`config.mk`:
```
export PLATFORM = asap7
export DESIGN_NAME = nibble_serial_adder_flat
export DESIGN_NICKNAME = d
export VERILOG_FILES = /design/src/rtl/nibble_serial_adder_if.sv /design/src/rtl/nibble_serial_adder.sv /design/src/flat_wrapper.sv
export SDC_FILE = /design/constraint.sdc
export NUM_CORES = 1
export LEC_CHECK = 0
export BUFFER_PORTS_ARGS = -buffer_cell BUFx2_ASAP7_75t_R
export CAP_MARGIN = 10
export CORE_MARGIN = 0.75
export CORE_UTILIZATION = 58
export CORNER = BC
export CTS_CLUSTER_DIAMETER = 40
export DETAILED_ROUTE_END_ITERATION = 6
export GPL_ROUTABILITY_DRIVEN = 1
export PLACE_DENSITY = 0.78
export SYNTH_ARGS = -nofsm -noshare
export SYNTH_HDL_FRONTEND = slang
export SYNTH_SLANG_ARGS = --single-unit
```
`constraint.sdc`:
```
# times in ps, capacitances in fF
create_clock -name clk -period 485 [get_ports clk]
set_clock_uncertainty 20 [all_clocks]
set_input_delay 24.25 -clock clk [delete_from_list [all_inputs] [get_ports clk]]
set_output_delay 24.25 -clock clk [all_outputs]
set_load 3 [all_outputs]
```
`src/rtl/nibble_serial_adder_if.sv`:
```
// nibble_serial_adder_if: request/result bundle for the nibble adder.
// master: start/a/b/sub out, busy/done/sum/cout/ovf/zero in; slave mirrors.
interface nibble_serial_adder_if #(
  parameter int WIDTH = 16
);
  logic             start;
  logic [WIDTH-1:0] a;
  logic [WIDTH-1:0] b;
  logic             sub;
  logic             busy;
  logic             done;
  logic [WIDTH-1:0] sum;
  logic             cout;
  logic             ovf;
  logic             zero;

  modport master (
    output start, a, b, sub,
    input  busy, done, sum, cout, ovf, zero
  );

  modport slave (
    input  start, a, b, sub,
    output busy, done, sum, cout, ovf, zero
  );
endinterface

```
`src/rtl/nibble_serial_adder.sv`:
```
// nibble_serial_adder: WIDTH-bit add/sub run one nibble per cycle
// through a single 4-bit CLA slice; GG is chained back as next Cin.
// Ports: clk, rst_n (async, active low), bus (nibble_serial_adder_if.slave:
//   start/a/b/sub in; busy/done/sum/cout/ovf/zero out).
// Optional feature: define NSA_SUB_EN to honour bus.sub (A-B).

module nsa_cla4 (
  input  logic [3:0] a_i,
  input  logic [3:0] b_i,
  input  logic       c_i,
  output logic [3:0] s_o,
  output logic       gg_o
);
  logic [3:0] p;
  logic [3:0] g;
  logic [3:0] c;

  assign p = a_i ^ b_i;
  assign g = a_i & b_i;

  assign c[0] = c_i;
  assign c[1] = g[0] | (p[0] & c_i);
  assign c[2] = g[1]
              | (p[1] & g[0])
              | (p[1] & p[0] & c_i);
  assign c[3] = g[2]
              | (p[2] & g[1])
              | (p[2] & p[1] & g[0])
              | (p[2] & p[1] & p[0] & c_i);

  // Group generate folds in Cin, so it is the nibble carry-out.
  assign gg_o = g[3]
              | (p[3] & g[2])
              | (p[3] & p[2] & g[1])
              | (p[3] & p[2] & p[1] & g[0])
              | (&p & c_i);

  assign s_o = p ^ c;
endmodule

module nibble_serial_adder #(
  parameter int WIDTH = 16
) (
  input  logic                 clk,
  input  logic                 rst_n,
  nibble_serial_adder_if.slave bus
);
  localparam int N  = WIDTH / 4;
  localparam int IW = (N > 1) ? $clog2(N) : 1;
  localparam logic [IW-1:0] LAST = IW'(N - 1);

  typedef enum logic [1:0] {
    IDLE,
    RUN,
    DONE
  } state_t;

  state_t state_q;
  state_t state_d;

  logic [WIDTH-1:0] opa_q;
  logic [WIDTH-1:0] opa_d;
  logic [WIDTH-1:0] opb_q;
  logic [WIDTH-1:0] opb_d;
  logic [WIDTH-1:0] acc_q;
  logic [WIDTH-1:0] acc_d;
  logic [WIDTH-1:0] sum_q;
  logic [WIDTH-1:0] sum_d;
  logic             carry_q;
  logic             carry_d;
  logic [IW-1:0]    idx_q;
  logic [IW-1:0]    idx_d;
  logic             cout_q;
  logic             cout_d;
  logic             ovf_q;
  logic             ovf_d;
  logic             zero_q;
  logic             zero_d;

  logic [IW+1:0]    base;
  logic [3:0]       nib_a;
  logic [3:0]       nib_b;
  logic [3:0]       nib_s;
  logic             gg;
  logic             msb_cin;
  logic [WIDTH-1:0] b_eff;
  logic             c_init;

`ifdef NSA_SUB_EN
  assign b_eff  = bus.sub ? ~bus.b : bus.b;
  assign c_init = bus.sub;
`else
  logic unused_sub;
  assign unused_sub = bus.sub;
  assign b_eff  = bus.b;
  assign c_init = 1'b0;
`endif

  assign base  = {idx_q, 2'b00};
  assign nib_a = opa_q[base +: 4];
  assign nib_b = opb_q[base +: 4];

  nsa_cla4 u_cla (
    .a_i  (nib_a),
    .b_i  (nib_b),
    .c_i  (carry_q),
    .s_o  (nib_s),
    .gg_o (gg)
  );

  // Carry into the MSB recovered from the top sum bit.
  assign msb_cin = opa_q[WIDTH-1]
                 ^ opb_q[WIDTH-1]
                 ^ nib_s[3];

  always_comb begin
    state_d = state_q;
    opa_d   = opa_q;
    opb_d   = opb_q;
    acc_d   = acc_q;
    carry_d = carry_q;
    idx_d   = idx_q;
    sum_d   = sum_q;
    cout_d  = cout_q;
    ovf_d   = ovf_q;
    zero_d  = zero_q;
    unique case (state_q)
      IDLE: begin
        if (bus.start) begin
          state_d = RUN;
          opa_d   = bus.a;
          opb_d   = b_eff;
          carry_d = c_init;
          idx_d   = '0;
          acc_d   = '0;
        end
      end
      RUN: begin
        acc_d[base +: 4] = nib_s;
        carry_d = gg;
        idx_d   = idx_q + 1'b1;
        if (idx_q == LAST) begin
          state_d = DONE;
          sum_d   = acc_d;
          cout_d  = gg;
          ovf_d   = msb_cin ^ gg;
          zero_d  = (acc_d == '0);
        end
      end
      DONE: begin
        state_d = IDLE;
      end
      default: begin
        state_d = IDLE;
      end
    endcase
  end

  always_ff @(posedge clk or negedge rst_n) begin
    if (!rst_n) begin
      state_q <= IDLE;
      opa_q   <= '0;
      opb_q   <= '0;
      acc_q   <= '0;
      carry_q <= 1'b0;
      idx_q   <= '0;
      sum_q   <= '0;
      cout_q  <= 1'b0;
      ovf_q   <= 1'b0;
      zero_q  <= 1'b0;
    end else begin
      state_q <= state_d;
      opa_q   <= opa_d;
      opb_q   <= opb_d;
      acc_q   <= acc_d;
      carry_q <= carry_d;
      idx_q   <= idx_d;
      sum_q   <= sum_d;
      cout_q  <= cout_d;
      ovf_q   <= ovf_d;
      zero_q  <= zero_d;
    end
  end

  assign bus.busy = (state_q == RUN);
  assign bus.done = (state_q == DONE);
  assign bus.sum  = sum_q;
  assign bus.cout = cout_q;
  assign bus.ovf  = ovf_q;
  assign bus.zero = zero_q;
endmodule

```
`src/flat_wrapper.sv`:
```
// flat-port wrapper written by rule: the top's interface ports become plain ports
module nibble_serial_adder_flat 
#(
  parameter int WIDTH = 16
)
  (clk, rst_n, bus_start, bus_a, bus_b, bus_sub, bus_busy, bus_done, bus_sum, bus_cout, bus_ovf, bus_zero);
  nibble_serial_adder_if #(.WIDTH(WIDTH)) bus_i ();
  input  logic clk;
  input  logic rst_n;
  input wire logic [$bits(bus_i.start)-1:0] bus_start;
  input wire logic [$bits(bus_i.a)-1:0] bus_a;
  input wire logic [$bits(bus_i.b)-1:0] bus_b;
  input wire logic [$bits(bus_i.sub)-1:0] bus_sub;
  output wire logic [$bits(bus_i.busy)-1:0] bus_busy;
  output wire logic [$bits(bus_i.done)-1:0] bus_done;
  output wire logic [$bits(bus_i.sum)-1:0] bus_sum;
  output wire logic [$bits(bus_i.cout)-1:0] bus_cout;
  output wire logic [$bits(bus_i.ovf)-1:0] bus_ovf;
  output wire logic [$bits(bus_i.zero)-1:0] bus_zero;
  assign bus_i.start = bus_start;
  assign bus_i.a = bus_a;
  assign bus_i.b = bus_b;
  assign bus_i.sub = bus_sub;
  assign bus_busy = bus_i.busy;
  assign bus_done = bus_i.done;
  assign bus_sum = bus_i.sum;
  assign bus_cout = bus_i.cout;
  assign bus_ovf = bus_i.ovf;
  assign bus_zero = bus_i.zero;
  nibble_serial_adder #(.WIDTH(WIDTH)) u_core (.clk(clk), .rst_n(rst_n), .bus(bus_i));
endmodule
```
`asap7_excerpts/config.mk`:
```
# Excerpt of asap7/config.mk
# The design's config.mk overrides what is set with ?=.
export DONT_USE_CELLS          = *x1p*_ASAP7* *xp*_ASAP7*
export DONT_USE_CELLS          += SDF* ICG*
export IO_PLACER_H             ?= M4
export IO_PLACER_V             ?= M5
export MIN_ROUTING_LAYER       ?= M2
export MIN_CLK_ROUTING_LAYER   ?= M4
export MAX_ROUTING_LAYER       ?= M7
```
`asap7_excerpts/tech.lef`:
```
# Excerpt of asap7/lef/asap7_tech_1x_201209.lef
LAYER M1
  TYPE ROUTING ;
  DIRECTION VERTICAL ;
  PITCH 0.036 ;
  WIDTH 0.018 ;
END M1
LAYER M2
  TYPE ROUTING ;
  DIRECTION HORIZONTAL ;
  WIDTH 0.018 ;
  PITCH 0.045 0.036 ;
END M2
LAYER M3
  TYPE ROUTING ;
  DIRECTION VERTICAL ;
  PITCH 0.036 ;
  WIDTH 0.018 ;
END M3
LAYER M4
  TYPE ROUTING ;
  DIRECTION HORIZONTAL ;
  PITCH 0.048 ;
  WIDTH 0.024 ;
END M4
LAYER M5
  TYPE ROUTING ;
  DIRECTION VERTICAL ;
  PITCH 0.048 ;
  WIDTH 0.024 ;
END M5
LAYER M6
  TYPE ROUTING ;
  DIRECTION HORIZONTAL ;
  PITCH 0.064 ;
  WIDTH 0.032 ;
END M6
LAYER M7
  TYPE ROUTING ;
  DIRECTION VERTICAL ;
  PITCH 0.064 ;
  WIDTH 0.032 ;
  TYPE ROUTING ;
  DIRECTION VERTICAL ;
END M7
# Excerpt of asap7/lef/asap7sc7p5t_28_R_1x_220121a.lef
SITE asap7sc7p5t
  CLASS CORE ;
  SIZE 0.054 BY 0.270 ;
END asap7sc7p5t
```
`asap7_excerpts/setRC.tcl`:
```
# Excerpt of asap7/setRC.tcl
# Resistance in kohm and capacitance in fF, per um of wire. Final timing uses extracted values instead.
set_layer_rc -layer M2 -resistance 4.62311E-02 -capacitance 1.84542E-01
set_layer_rc -layer M3 -resistance 3.63251E-02 -capacitance 1.53955E-01
set_layer_rc -layer M4 -resistance 2.03083E-02 -capacitance 1.89434E-01
set_layer_rc -layer M5 -resistance 1.93005E-02 -capacitance 1.71593E-01
set_layer_rc -layer M6 -resistance 1.18619E-02 -capacitance 1.76146E-01
set_layer_rc -layer M7 -resistance 1.25311E-02 -capacitance 1.47030E-01
set_wire_rc -signal -resistance 3.23151E-02 -capacitance 1.73323E-01
set_wire_rc -clock -resistance 5.13971E-02 -capacitance 1.44549E-01
```
`asap7_excerpts/cells.lib`:
```
/* Excerpt of the cell library that the flow read, with its values unchanged. Cells: for some kinds
   of gate, the type with the most instances after synthesis of the first run. It also covers part
   of the worst setup path after layout of the first run. Delay tables are given for some arcs of
   that path, cut to the rows and columns near its slews and loads. Where several tables fit an
   arc's edges, the slowest sets its delay; tables that set no delay on this path are left out. The
   other tables are samples, cut to their first index points. All files have the units and
   conditions of the first. Everything else is left out. */
/* asap7/lib/NLDM/asap7sc7p5t_AO_RVT_FF_nldm_211120.lib.gz */
library (asap7sc7p5t_AO_RVT_FF_nldm_211120) {
  delay_model : table_lookup;
  capacitive_load_unit (1,ff);
  leakage_power_unit : "1pW";
  time_unit : "1ps";
  voltage_unit : "1V";
  nom_temperature : 0;
  nom_voltage : 0.77;
  operating_conditions (PVT_0P77V_0C) {
    process : 1;
    temperature : 0;
    voltage : 0.77;
  }
  lu_table_template (delay_template_7x7_x1) {
    variable_1 : input_net_transition;
    variable_2 : total_output_net_capacitance;
  }
  cell (AO21x1_ASAP7_75t_R) {
    area : 0.08748;
    leakage_power () {
      value : 82.0151;
    }
    pin (Y) {
      direction : output;
      function : "(A1 * A2) + (B)";
      max_capacitance : 46.08;
    }
    pin (A1) {
      direction : input;
      capacitance : 0.620008;
    }
    pin (A2) {
      direction : input;
      capacitance : 0.634173;
    }
    pin (B) {
      direction : input;
      capacitance : 0.634463;
    }
  }
  cell (AO32x1_ASAP7_75t_R) {
    area : 0.11664;
    pin (Y) {
      direction : output;
      function : "(A1 * A2 * A3) + (B1 * B2)";
      max_capacitance : 46.08;
      timing () {
        related_pin : "A3";
        timing_sense : positive_unate;
        timing_type : combinational;
        when : "(A1 * A2 * !B1 * !B2)";
        cell_rise (delay_template_7x7_x1) {
          index_1 ("5, 10");
          index_2 ("0.72, 1.44, 2.88");
          values ( \
            "17.1115, 19.6371, 23.9981", \
            "17.8374, 20.3667, 24.7343" \
          );
        }
      }
    }
    pin (A1) {
      direction : input;
      capacitance : 0.555933;
    }
    pin (A2) {
      direction : input;
      capacitance : 0.469737;
    }
    pin (A3) {
      direction : input;
      capacitance : 0.517448;
    }
    pin (B1) {
      direction : input;
      capacitance : 0.485909;
    }
    pin (B2) {
      direction : input;
      capacitance : 0.443089;
    }
  }
}
/* asap7/lib/NLDM/asap7sc7p5t_INVBUF_RVT_FF_nldm_220122.lib.gz */
library (asap7sc7p5t_INVBUF_RVT_FF_nldm_211120) {
  lu_table_template (delay_template_7x7_x1) {
    variable_1 : input_net_transition;
    variable_2 : total_output_net_capacitance;
  }
  cell (INVx1_ASAP7_75t_R) {
    area : 0.04374;
    leakage_power () {
      value : 32.6162;
    }
    pin (Y) {
      direction : output;
      function : "!A";
      max_capacitance : 46.08;
      timing () {
        related_pin : "A";
        timing_sense : negative_unate;
        timing_type : combinational;
        cell_fall (delay_template_7x7_x1) {
          index_1 ("20, 40, 80");
          index_2 ("1.44, 2.88, 5.76");
          values ( \
            "10.1602, 14.3589, 21.2492", \
            "13.0167, 18.6943, 27.2499", \
            "16.525, 24.021, 35.6269" \
          );
        }
      }
    }
    pin (A) {
      direction : input;
      capacitance : 0.683716;
    }
  }
}
/* asap7/lib/NLDM/asap7sc7p5t_SIMPLE_RVT_FF_nldm_211120.lib.gz */
library (asap7sc7p5t_SIMPLE_RVT_FF_nldm_250407) {
  lu_table_template (delay_template_7x7) {
    variable_1 : input_net_transition;
    variable_2 : total_output_net_capacitance;
  }
  cell (AND5x1_ASAP7_75t_R) {
    area : 0.11664;
    pin (Y) {
      direction : output;
      function : "(A * B * C * D * E)";
      max_capacitance : 368.64;
      timing () {
        related_pin : "E";
        timing_sense : positive_unate;
        timing_type : combinational;
        cell_rise (delay_template_7x7) {
          index_1 ("5, 10");
          index_2 ("5.76, 11.52");
          values ( \
            "43.2578, 59.1709", \
            "43.8972, 59.8088" \
          );
        }
      }
    }
    pin (A) {
      direction : input;
      capacitance : 0.565781;
    }
    pin (B) {
      direction : input;
      capacitance : 0.521039;
    }
    pin (C) {
      direction : input;
      capacitance : 0.519626;
    }
    pin (D) {
      direction : input;
      capacitance : 0.519304;
    }
    pin (E) {
      direction : input;
      capacitance : 0.560405;
    }
  }
  cell (FAx1_ASAP7_75t_R) {
    area : 0.20412;
    pin (CON) {
      direction : output;
      function : "(!A * !B) + (!A * !CI) + (!B * !CI)";
      max_capacitance : 46.08;
    }
    pin (SN) {
      direction : output;
      function : "(A * B * !CI) + (A * !B * CI) + (!A * B * CI) + (!A * !B * !CI)";
      max_capacitance : 46.08;
      timing () {
        related_pin : "CI";
        timing_sense : non_unate;
        timing_type : combinational;
        cell_rise (delay_template_7x7) {
          index_1 ("20, 40");
          index_2 ("2.88, 5.76, 11.52");
          values ( \
            "56.0334, 90.845, 160.242", \
            "61.7854, 96.9287, 166.413" \
          );
        }
      }
    }
    pin (A) {
      direction : input;
      capacitance : 2.04328;
    }
    pin (B) {
      direction : input;
      capacitance : 2.24198;
    }
    pin (CI) {
      direction : input;
      capacitance : 1.65129;
    }
  }
}
/* asap7/lib/NLDM/asap7sc7p5t_SEQ_RVT_FF_nldm_220123.lib */
library (asap7sc7p5t_SEQ_RVT_FF_nldm_220123) {
  lu_table_template (delay_template_7x7) {
    variable_1 : input_net_transition;
    variable_2 : total_output_net_capacitance;
  }
  power_lut_template (passive_power_template_7x1) {
    variable_1 : input_transition_time;
  }
  cell (DFFASRHQNx1_ASAP7_75t_R) {
    area : 0.37908;
    leakage_power () {
      value : 190.671;
    }
    pin (QN) {
      direction : output;
      function : "IQN";
      max_capacitance : 46.08;
      timing () {
        related_pin : "CLK";
        timing_sense : non_unate;
        timing_type : rising_edge;
        cell_rise (delay_template_7x7) {
          index_1 ("10, 20, 40");
          index_2 ("11.52, 23.04");
          values ( \
            "74.0094, 104.727", \
            "76.7139, 107.432", \
            "80.6348, 111.372" \
          );
        }
      }
    }
    pin (CLK) {
      direction : input;
      capacitance : 0.503152;
      internal_power () {
        when : "(!D * !RESETN * !SETN * !QN)";
        rise_power (passive_power_template_7x1) {
          index_1 ("5, 10, 20");
          values ( \
            "0.3345, 0.32966, 0.324972" \
          );
        }
      }
    }
    pin (D) {
      direction : input;
      capacitance : 0.623429;
    }
    pin (RESETN) {
      direction : input;
      capacitance : 0.802909;
    }
    pin (SETN) {
      direction : input;
      capacitance : 1.16446;
    }
    ff (IQN,IQNN) {
      clear : "!SETN";
      clocked_on : "CLK";
      next_state : "!D";
      preset : "!RESETN";
    }
  }
}
```
== Use of the excerpt's cells after synthesis of the first run ==
Cells by type
  DFFASRHQNx1: number 71, area of all instances 26.915 µm²
  INVx1: number 44, area of all instances 1.925 µm²
  AO21x1: number 42, area of all instances 3.674 µm²
  AO32x1: number 16, area of all instances 1.866 µm²
  FAx1: number 2, area of all instances 0.408 µm²
  AND5x1: number 1, area of all instances 0.117 µm²
  other types (31): number 195, area of all instances 21.360 µm²
  all cells: number 371, area of all instances 56.264 µm²

== Cell delays on the worst setup path of the routed design of the first run ==
Extracted parasitics: loads include the wires, and delays are computed at the effective capacitance, not at the whole load.
Launch
  path type: reg-to-reg
  clock arrival at the launching flip-flop: 45.5 ps
Arc by arc
  DFFASRHQNx1: arc CLK -> QN, transitions rise -> rise, input wire delay 0.0 ps, input slew 24.8 ps, output load 16.26 fF, arc delay 88.9 ps
  NAND2x1: arc B -> Y, transitions rise -> fall, input wire delay 1.9 ps, input slew 109.0 ps, output load 0.79 fF, arc delay 11.2 ps
  OA211x2: arc B -> Y, transitions fall -> fall, input wire delay 0.1 ps, input slew 20.2 ps, output load 0.71 fF, arc delay 28.9 ps
  AO21x1: arc B -> Y, transitions fall -> fall, input wire delay 0.0 ps, input slew 10.7 ps, output load 2.42 fF, arc delay 20.9 ps
  FAx1: arc B -> CON, transitions fall -> rise, input wire delay 0.3 ps, input slew 16.4 ps, output load 4.15 fF, arc delay 36.1 ps
  INVx1: arc A -> Y, transitions rise -> fall, input wire delay 0.2 ps, input slew 62.1 ps, output load 1.67 fF, arc delay 16.0 ps
  FAx1: arc CI -> SN, transitions fall -> rise, input wire delay 0.1 ps, input slew 21.1 ps, output load 3.56 fF, arc delay 63.9 ps
  AND3x1: arc C -> Y, transitions rise -> rise, input wire delay 0.6 ps, input slew 76.5 ps, output load 0.66 fF, arc delay 22.9 ps
  AND5x1: arc E -> Y, transitions rise -> rise, input wire delay 0.1 ps, input slew 9.6 ps, output load 0.82 fF, arc delay 30.2 ps
  AND4x1: arc D -> Y, transitions rise -> rise, input wire delay 0.1 ps, input slew 13.6 ps, output load 0.71 fF, arc delay 22.5 ps
  OA31x2: arc B1 -> Y, transitions rise -> rise, input wire delay 0.1 ps, input slew 10.2 ps, output load 0.67 fF, arc delay 20.7 ps
  AO32x1: arc A3 -> Y, transitions rise -> rise, input wire delay 0.1 ps, input slew 7.4 ps, output load 0.82 fF, arc delay 17.8 ps
End of the path
  arrival time: 428.9 ps
  data required time: 498.2 ps
  setup slack: 69.3 ps

==> results of run 1 <==
[layout make-up]
type | instances | area (sq um) | area share, %
flip-flops and latches | 71 | 26.9 | 36.9
inverters | 46 | 2.07 | 2.84
repair buffers | 158 | 11.6 | 15.9
tie cells | 71 | 3.11 | 4.25
clock inverters | 4 | 0.321 | 0.439
well taps | 72 | 2.10 | 2.88
multi-input cells | 234 | 25.7 | 35.2
clock buffers | 12 | 1.20 | 1.64
[sequential cells by signal, summed over array words and instances, names as in the netlist]
name and cells:
u_core.bus.sum 16, u_core.opa_q 16, u_core.opb_q 16, u_core.acc_q 15
u_core.idx_q 2, u_core.state_q 2, u_core.bus.cout 1, u_core.bus.ovf 1
u_core.bus.zero 1, u_core.carry_q 1
[worst paths after layout]
kind                                      end  slack [ps]          startpoint  cells past startpoint
setup / recovery              u_core.bus.zero          69     u_core.idx_q[0]                     11
hold / removal                u_core.opb_q[1]          -1               rst_n                      1
setup reg to reg              u_core.bus.zero          69     u_core.idx_q[0]                     11
hold reg to reg            u_core.bus.sum[15]          19  u_core.bus.sum[15]                      1
max in group asynchronous   u_core.bus.sum[8]         395               rst_n                      1
min in group clk              u_core.opa_q[3]           3            bus_a[3]                      5
[per-stage QoR]
step	std cells	utilization [%]	power, mW	area [sq um]	setup slack [ps]
2_1_floorplan	441	-	1.27	59.3	80.8
3_3_place_gp	554	67.4	1.38	64.3	81.8
3_5_place_dp	554	67.4	1.39	64.3	77.9
4_1_cts	668	76.4	1.60	73.0	73.2
5_1_grt	668	76.4	1.66	73.0	54.0
6_report	668	76.4	1.60	73.0	69.3
[cells in the final DEF, fill, tap and decap left out, types with 2 or more instances in the layout]
master	instances
AND4x1	5
AOI211x1	2
AO211x2	12
AOI21x1	6
AO221x1	3
AND3x1	5
AOI22x1	4
BUFx2	163
XNOR2x2	2
OR2x2	5
INVx1	44
OAI22x1	3
INVx3	2
OA211x2	5
OAI21x1	7
NAND2x1	22
OR4x1	3
DFFASRHQNx1	71
NOR2x1	35
BUFx12	2
OA21x2	20
AND2x4	2
FAx1	2
AND2x2	18
TIEHIx1	71
AO22x1	5
XOR2x2	3
BUFx3	5
AO32x1	16
AO21x1	42
INVx4	3
[critical path: cells and delay by family (launching register included)]
family,cells,cell delay [ps]
fa+ha+maj,2,100
flops,1,89
compound gates,4,88
simple gates,4,87
buf+inv,1,16
[metal layers]
metal,part of all wire [%],global-route usage [%]
M2,35,22.9
M3,53,23.5
M4,7.6,2.22
M5,3.5,3.57
M6,0,0
M7,0,0
[timing repair]
action,CTS,global route
setup endpoints to repair,0,0
endpoints found under the hold margin,39,0
setup buffers,0,0
hold buffers,98,0
[where the power goes]
group          switching (mW)  total, mW  internal [mW]  leakage (nW)
logic                   0.515       1.01          0.499          24.1
registers              0.0874      0.449          0.362          8.06
clock network          0.0815      0.142         0.0601          1.12
total                   0.684       1.60          0.921          33.2
[kinds of logic after synthesis]
family | after synthesis
other cells | 1
buf+inv | 65
compound gates | 127
fa+ha+maj | 2
simple gates | 100
flops | 71
xor+xnor | 5
==> impl_metrics.tcl, run 1 <==
set metrics [dict create \
    cp_cell_sequence "NAND2x1 > OA211x2 > AO21x1 > FAx1 > INVx1 > FAx1 > AND3x1 > AND5x1 > AND4x1 > OA31x2 > AO32x1" \
    cts_resized 0 \
    fin_crit_sh_pct 85.7 \
    hpwl_microns 683 \
    setup_viol 0 \
    cts-root-buf "BUFx2" \
    route.m3.wl_microns 559 \
    drtIter0Drc 105 \
    grt_overflow 0 \
    clockBufferDepth 2 \
    vias_per_cell 6.33 \
    netlist_area_sq_um 56.3 \
    hold_viol 2 \
    n_antenna_cell 0 \
    ys_seq_elements 71 \
    die_width_microns 11.3 \
    slew_violations 0 \
    die_h_microns 11.3 \
    final_antenna_net_count 0 \
    wire_per_inst_microns 1.57 \
    cp.arrival_ps 429 \
    grt_pass1_wl_mm 1.76 \
    synthFlopType "DFFASRHQNx1" \
    fin_crit_ps 416 \
    gp_congestion 0.578 \
    path_class "register to register" \
    clk_latency_ps 47 \
    grt_start_max_net_pins 72 \
    power.density_nw_per_um2 22000 \
    drc 0 \
    setup_tns_ps 0 \
    core_area_sq_um 95.5 \
    hold_path_class "input port to async pin" \
    peakVddDrop_mv 6.67 \
    yosys.area.top_type "DFFASRHQNx1" \
    synthTopCellsByCount "DFFASRHQNx1, INVx1, AO21x1" \
    clk_pin_slew_ps 27 \
    cp.required_ps 498 \
    ys_warn_count 1 \
    syn_inst 371 \
    cap_violations 0 \
    grt_pass1_vias 4122 \
    grt.total_usage_pct 10.7 \
    fin_nets 629 \
    yosys-top-cells-area "DFFASRHQNx1, AO21x1, NOR2x1, AO211x2, OA21x2" \
    power.leakage_nw 33.2 \
    synth.most_common_cell "DFFASRHQNx1" \
    wirelength_mm 1.05 \
    synth-async-reset-ratio_pct 100 \
    slowest_delay_ps 89 \
    status "complete, but fails checks" \
    drt-m2-wl_microns 370 \
    slowest_stage "DFFASRHQNx1" \
    start_kind "register" \
    die_area_sq_um 129 \
    rsz0062_at_grt "no" \
    synth-compound-area-share_pct 27.3 \
    relSlewSlack_pct 26.7 \
    cts_made_buffers 9 \
    holdWs_ps -1.01 \
    synthSimpleGateAreaFrac_pct 16.2 \
    synth_xor_area_share_pct 1.43 \
    h-tree-depth 3 \
    io_buffers 55 \
    dr_wl_m4_microns 79 \
    clock.fmax_mhz 2410 \
    yosysSeqAreaShare_pct 47.8 \
    path_max_fanout 18 \
    synth_top_area_share_pct 47.8 \
    worst_slew_pin_slew_ps 234 \
    initial_utilization_pct 58.9 \
    violations "negative hold slack" \
    drive_above_1_share_pct 41.4 \
    crit_path_end_kind "register" \
    synth_area_per_cell_sq_um 0.152 \
    num_vias 4227 \
    cts_tree "done" \
    dr.pass1.iters 4 \
    rows 36 \
    synth_cell_types 37 \
    yosys.area_share.adder_pct 0.726 \
    synth_comb_area_leader "compound AO/OA/AOI/OAI gates" \
    crit_path_frequent_cell "FAx1" \
    clock-sinks 71 \
    synthToLayoutAreaGrowth_pct 29.7 \
    io_pins 57 \
    fillCellCount 442 \
]
No activity file was read; power rests on OpenSTA's default activity.
==> run 2, diff against run 1 <==
--- a/config.mk
+++ b/config.mk
@@ -13,6 +13,7 @@
 export CTS_CLUSTER_DIAMETER = 40
 export DETAILED_ROUTE_END_ITERATION = 6
 export GPL_ROUTABILITY_DRIVEN = 1
+export HOLD_SLACK_MARGIN = 12.0
 export PLACE_DENSITY = 0.78
 export SYNTH_ARGS = -nofsm -noshare
 export SYNTH_HDL_FRONTEND = slang
==> run 2 against run 1 <==
Against the previous run: the run now ends clean; hold slack better by 8.7 ps; non-clock buffer count grew 36; cell area up 3.6%; global-route usage increased by 0.33 points; sequential power about the same; setup slack worse by 2.7 ps; sequential cell count did not move; first-iteration DRC count rose by 10%.
==> impl_metrics.tcl, run 2 (synthesis results as in run 1) <==
set metrics [dict create \
    status "completed" \
    core_area_sq_um 95.5 \
    wire_per_inst_microns 1.68 \
    cts-root-buf "BUFx2" \
    die_area_sq_um 129 \
    grt_start_max_net_pins 72 \
    path_max_fanout 18 \
    setup_tns_ps 0 \
    grt_pass1_wl_mm 1.80 \
    rsz0062_at_grt "no" \
    hold_path_class "input port to async pin" \
    start_kind "register" \
    rr_startpoint "u_core.idx_q[0]" \
    vias_per_cell 6.41 \
    grt_pass1_vias 4130 \
    pwr-share-comb_pct 63.4 \
    internal_power_mw 0.927 \
    r2r_setup_slack_ps 67 \
    drt-m2-wl_microns 402 \
    fin_crit_sh_pct 86.3 \
    crit_path_end_kind "register" \
    clkPwrFrac_pct 8.8 \
    io_buffers 55 \
    gp_congestion 0.578 \
    reg2reg_to "u_core.bus.zero" \
    place_ws_ps 77.9 \
    grt.m2_usage_pct 23.4 \
    final_antenna_net_count 0 \
    peakVddDrop_mv 6.60 \
    slew_violations 0 \
    relSlewSlack_pct 25.8 \
    sequentialPowerShare_pct 27.8 \
    fin_crit_ps 418 \
    h-tree-depth 3 \
    layout_common_cells "BUFx2, DFFASRHQNx1, TIEHIx1" \
    p_sw_mw 0.695 \
    fillCellCount 383 \
    cp.required_ps 499 \
    drtIter0Drc 116 \
    clk_latency_ps 47 \
    die_width_microns 11.3 \
    route.m3.wl_microns 645 \
    hold_viol 0 \
    num_vias 4513 \
    grt.total_usage_pct 11.0 \
    cap_violations 0 \
    fin_nets 665 \
    m3_usage_pct 24.6 \
    cts_made_buffers 9 \
    postLayoutSetupSlackWorst_ps 66.5 \
    drc 0 \
    wirelength_mm 1.18 \
    p_sw_share_pct 42.8 \
    setup_viol 0 \
    use_m4_pct 2.35 \
    grt_overflow 0 \
    cts_tree "done" \
    clockBufferDepth 2 \
    power.leakage_nw 34.8 \
    clock-sinks 71 \
    hpwl_microns 683 \
    dr_wl_m4_microns 95 \
    rows 36 \
    clk_pin_slew_ps 27 \
    n_antenna_cell 0 \
    mostFrequentLayoutCell "BUFx2" \
    clock.fmax_mhz 2390 \
    cp.arrival_ps 432 \
    worst_slew_pin_slew_ps 238 \
    path_class "register to register" \
    synthToLayoutAreaGrowth_pct 34.4 \
    drive_above_1_share_pct 44.8 \
    power.density_nw_per_um2 21400 \
    die_h_microns 11.3 \
    io_pins 57 \
    dr.pass1.iters 2 \
    initial_utilization_pct 58.9 \
    busiest_layer "M3" \
    cts_resized 0 \
    r2r_cells 10 \
]
==> run 2: routing by layer <==
layer	up-vias	share of wire, %
M1	1714	-
M2	2482	34
M3	274	55
M4	43	8.0
M5	0	3.1
M6	0	0
M7	-	0
==> run 2: timing repair <==
| action | CTS | global route |
|---|---|---|
| hold buffers | 115 | 19 |
| hold endpoints to repair | 105 | 19 |
| setup buffers | 0 | 0 |
| endpoints found under the setup margin | 0 | 0 |
==> run 2: critical path, cell delays in order, from the launching register on <==
cell and delay (ps):
DFFASRHQNx1 88, OA211x2 42, AO21x1 21, FAx1 36, INVx1 16, FAx1 64, AND3x1 23, AND5x1 30
AND4x1 22, OA31x2 21, AO32x1 18
==> run 2: worst max path at each step <==
stage                    startpoint               to  slack, ps  cells after the start
CTS                 u_core.idx_q[0]  u_core.bus.zero         73                     10
global placement    u_core.idx_q[0]  u_core.bus.zero         82                     10
global route        u_core.idx_q[0]  u_core.bus.zero         57                     10
finish              u_core.idx_q[0]  u_core.bus.zero         67                     10
detailed placement  u_core.idx_q[0]  u_core.bus.zero         78                     10
floorplan           u_core.idx_q[0]  u_core.bus.zero         81                     13
==> run 2: final cells by class <==
type | instances | area, sq um | share of cell area (%)
Tie cell | 71 | 3.11 | 4.11
Clock buffer | 12 | 1.20 | 1.58
Clock inverter | 4 | 0.321 | 0.424
Tap cell | 72 | 2.10 | 2.78
Sequential cell | 71 | 26.9 | 35.6
Multi-Input combinational cell | 234 | 25.7 | 34.0
Timing Repair Buffer | 194 | 14.2 | 18.8
Inverter | 46 | 2.07 | 2.74
==> run 2: through the flow <==
step / instance area (sq um) / power, mW / utilization, % / hold slack [ps] / std cells
floorplan: 59.3 / 1.27 / - / -12.7 / 441
global placement: 64.3 / 1.38 / 67.4 / 18.4 / 554
global route: 75.6 / 1.67 / 79.2 / 12.2 / 704
CTS: 74.2 / 1.60 / 77.7 / 2.39 / 685
finish: 75.6 / 1.62 / 79.2 / 7.74 / 704
detailed placement: 64.3 / 1.39 / 67.4 / 19.1 / 554
==> run 2: power groups by stage <==
stage          logic [mW]  registers, mW  clock network (mW)
4_1_cts              1.01          0.449               0.142
5_1_grt              1.07          0.458               0.149
6_report             1.03          0.451               0.143
3_3_place_gp        0.922          0.454                   0
2_1_floorplan       0.831          0.436                   0
3_5_place_dp        0.932          0.456                   0
==> run 3, diff against run 2 <==
--- a/config.mk
+++ b/config.mk
@@ -7,6 +7,7 @@
 export LEC_CHECK = 0
 export BUFFER_PORTS_ARGS = -buffer_cell BUFx2_ASAP7_75t_R
 export CAP_MARGIN = 10
+export CORE_ASPECT_RATIO = 2
 export CORE_MARGIN = 0.75
 export CORE_UTILIZATION = 58
 export CORNER = BC
==> run 3 against run 2 <==
Against the previous run: sequential share of layout area shrank 0.55 points; die area is 1.4% higher; register-to-register slack better by 11 ps; largest cell class unchanged; largest power group unchanged; highest routed layer unchanged.
==> impl_metrics.tcl, run 3 (synthesis results as in run 1) <==
set metrics [dict create \
    internal_power_mw 0.960 \
    slew_violations 0 \
    crit_path_end_kind "register" \
    io_pins 57 \
    vias_per_cell 6.15 \
    cts_setup_buffers 0 \
    setup_viol 0 \
    dr.pass1.iters 4 \
    hold_path_class "input port to async pin" \
    cts_resized 0 \
    r2r_cells 11 \
    power.leakage_nw 35.2 \
    fillCellCount 424 \
    grt_start_max_net_pins 72 \
    cts_tree "done" \
    cap_violations 0 \
    initial_utilization_pct 59.1 \
    power.density_nw_per_um2 21700 \
    clockBufferDepth 2 \
    core_area_sq_um 95.2 \
    rsz0062_at_grt "no" \
    mostFrequentLayoutCell "BUFx2" \
    num_vias 4504 \
    gp_congestion 0.539 \
    synthToLayoutAreaGrowth_pct 36.5 \
    fin_nets 663 \
    die_width_microns 8.46 \
    io_buffers 55 \
    hpwl_microns 742 \
    path_class "register to register" \
    multi_input_area_sq_um 25.7 \
    clk_latency_ps 48 \
    setup_tns_ps 0 \
    rows 51 \
    relSlewSlack_pct 22.6 \
    h-tree-depth 3 \
    slowest_stage "FAx1" \
    final_antenna_net_count 0 \
    clk_pin_slew_ps 18 \
    fin_crit_sh_pct 84.1 \
    cp_cell_sequence "INVx1 > OA211x2 > AO21x1 > FAx1 > INVx1 > FAx1 > AND3x1 > AND5x1 > AND4x1 > OA31x2 > AO32x1" \
    layout_common_cells "BUFx2, DFFASRHQNx1, TIEHIx1" \
    sequentialPowerShare_pct 26.8 \
    dp.cells 583 \
    wirelength_mm 1.29 \
    hold_viol 0 \
    cts-root-buf "BUFx4" \
    slowest_delay_ps 63 \
    wire_per_inst_microns 1.76 \
    worst_slew_pin_slew_ps 248 \
    clkPwrFrac_pct 10.6 \
    cts_hold_buf 121 \
    pwr-share-comb_pct 62.6 \
    drive_above_1_share_pct 44.6 \
    grt_pass1_wl_mm 1.93 \
    n_antenna_cell 0 \
    cts_made_buffers 9 \
    p_sw_mw 0.707 \
    die_h_microns 15.4 \
    drc 0 \
    p_sw_share_pct 42.4 \
    layout.cells.non_filler 732 \
    clock-sinks 71 \
    start_kind "register" \
    grt_pass1_vias 4303 \
    peakVddDrop_mv 6.03 \
    status "completed" \
    grt.total_usage_pct 11.8 \
    cp.arrival_ps 421 \
    cp.required_ps 498 \
    fin_crit_ps 408 \
    clock.fmax_mhz 2450 \
    die_area_sq_um 131 \
    path_max_fanout 12 \
    seqCellArea_sq_um 26.9 \
    grt_overflow 0 \
    drtIter0Drc 79 \
]
## run 3: changes by cell type in the layout (fill, tap and decap cells not counted), sizes merged
cell	delta
BUF	-1
INV	-1
## run 3: final timing paths
check | from | endpoint | slack (ps)
max in group asynchronous | rst_n | u_core.opa_q[2] | 381
worst max register to register | u_core.idx_q[1] | u_core.bus.zero | 77
worst min-delay path | rst_n | u_core.bus.sum[4] | 9
min in group clk | bus_b[10] | u_core.opb_q[10] | 16
worst max-delay path | u_core.idx_q[1] | u_core.bus.zero | 77
worst min register to register | u_core.bus.sum[15] | u_core.bus.sum[15] | 19
## run 3: worst max-delay path: cells and delay by family, from the launching register on
family	cells	cell delay [ps]
AO/OA/AOI/OAI	4	104
adder cells (fa/ha/maj)	2	99
AND/OR/NAND/NOR	3	75
buffers and inverters	2	48
flip-flops	1	44
## run 3: cell type report
type                    instances  share of cell area, %
clock buffers                  13                   2.26
clock inverters                 3                  0.342
inverters                      46                   2.70
multi-input cells             234                   33.5
flip-flops and latches         71                   35.0
well taps                     102                   3.87
tie cells                      71                   4.04
repair buffers                192                   18.3
## run 3: power groups by stage
stage                     Sequential (mW)  Combinational (mW)  Clock [mW]
after floorplan                     0.436               0.831           0
after global placement              0.446               0.935           0
after detailed placement            0.449               0.945           0
after CTS                           0.443                1.02       0.175
after global routing                0.451                1.08       0.183
final                               0.446                1.04       0.176
## run 3: stage by stage
stage | hold WS [ps] | power [mW] | util (%) | setup slack (ps) | instance area [sq um]
final | 8.94 | 1.67 | 80.7 | 77.3 | 76.8
after global placement | 18.4 | 1.38 | 68.4 | 87.1 | 65.1
after floorplan | -12.7 | 1.27 | - | 80.8 | 59.3
after global routing | 15.1 | 1.71 | 80.7 | 66.5 | 76.8
after detailed placement | 19.0 | 1.39 | 68.4 | 83.7 | 65.1
after CTS | 3.89 | 1.64 | 79.8 | 79.7 | 75.9
## run 3: routing by layer
metal,routed length [microns],vias up,track usage [%]
M5,35,0,3.49
M3,780,267,28.6
M6,0,0,0
M2,376,2487,21.3
M1,-,1710,-
M4,95,40,3.03
M7,0,-,0
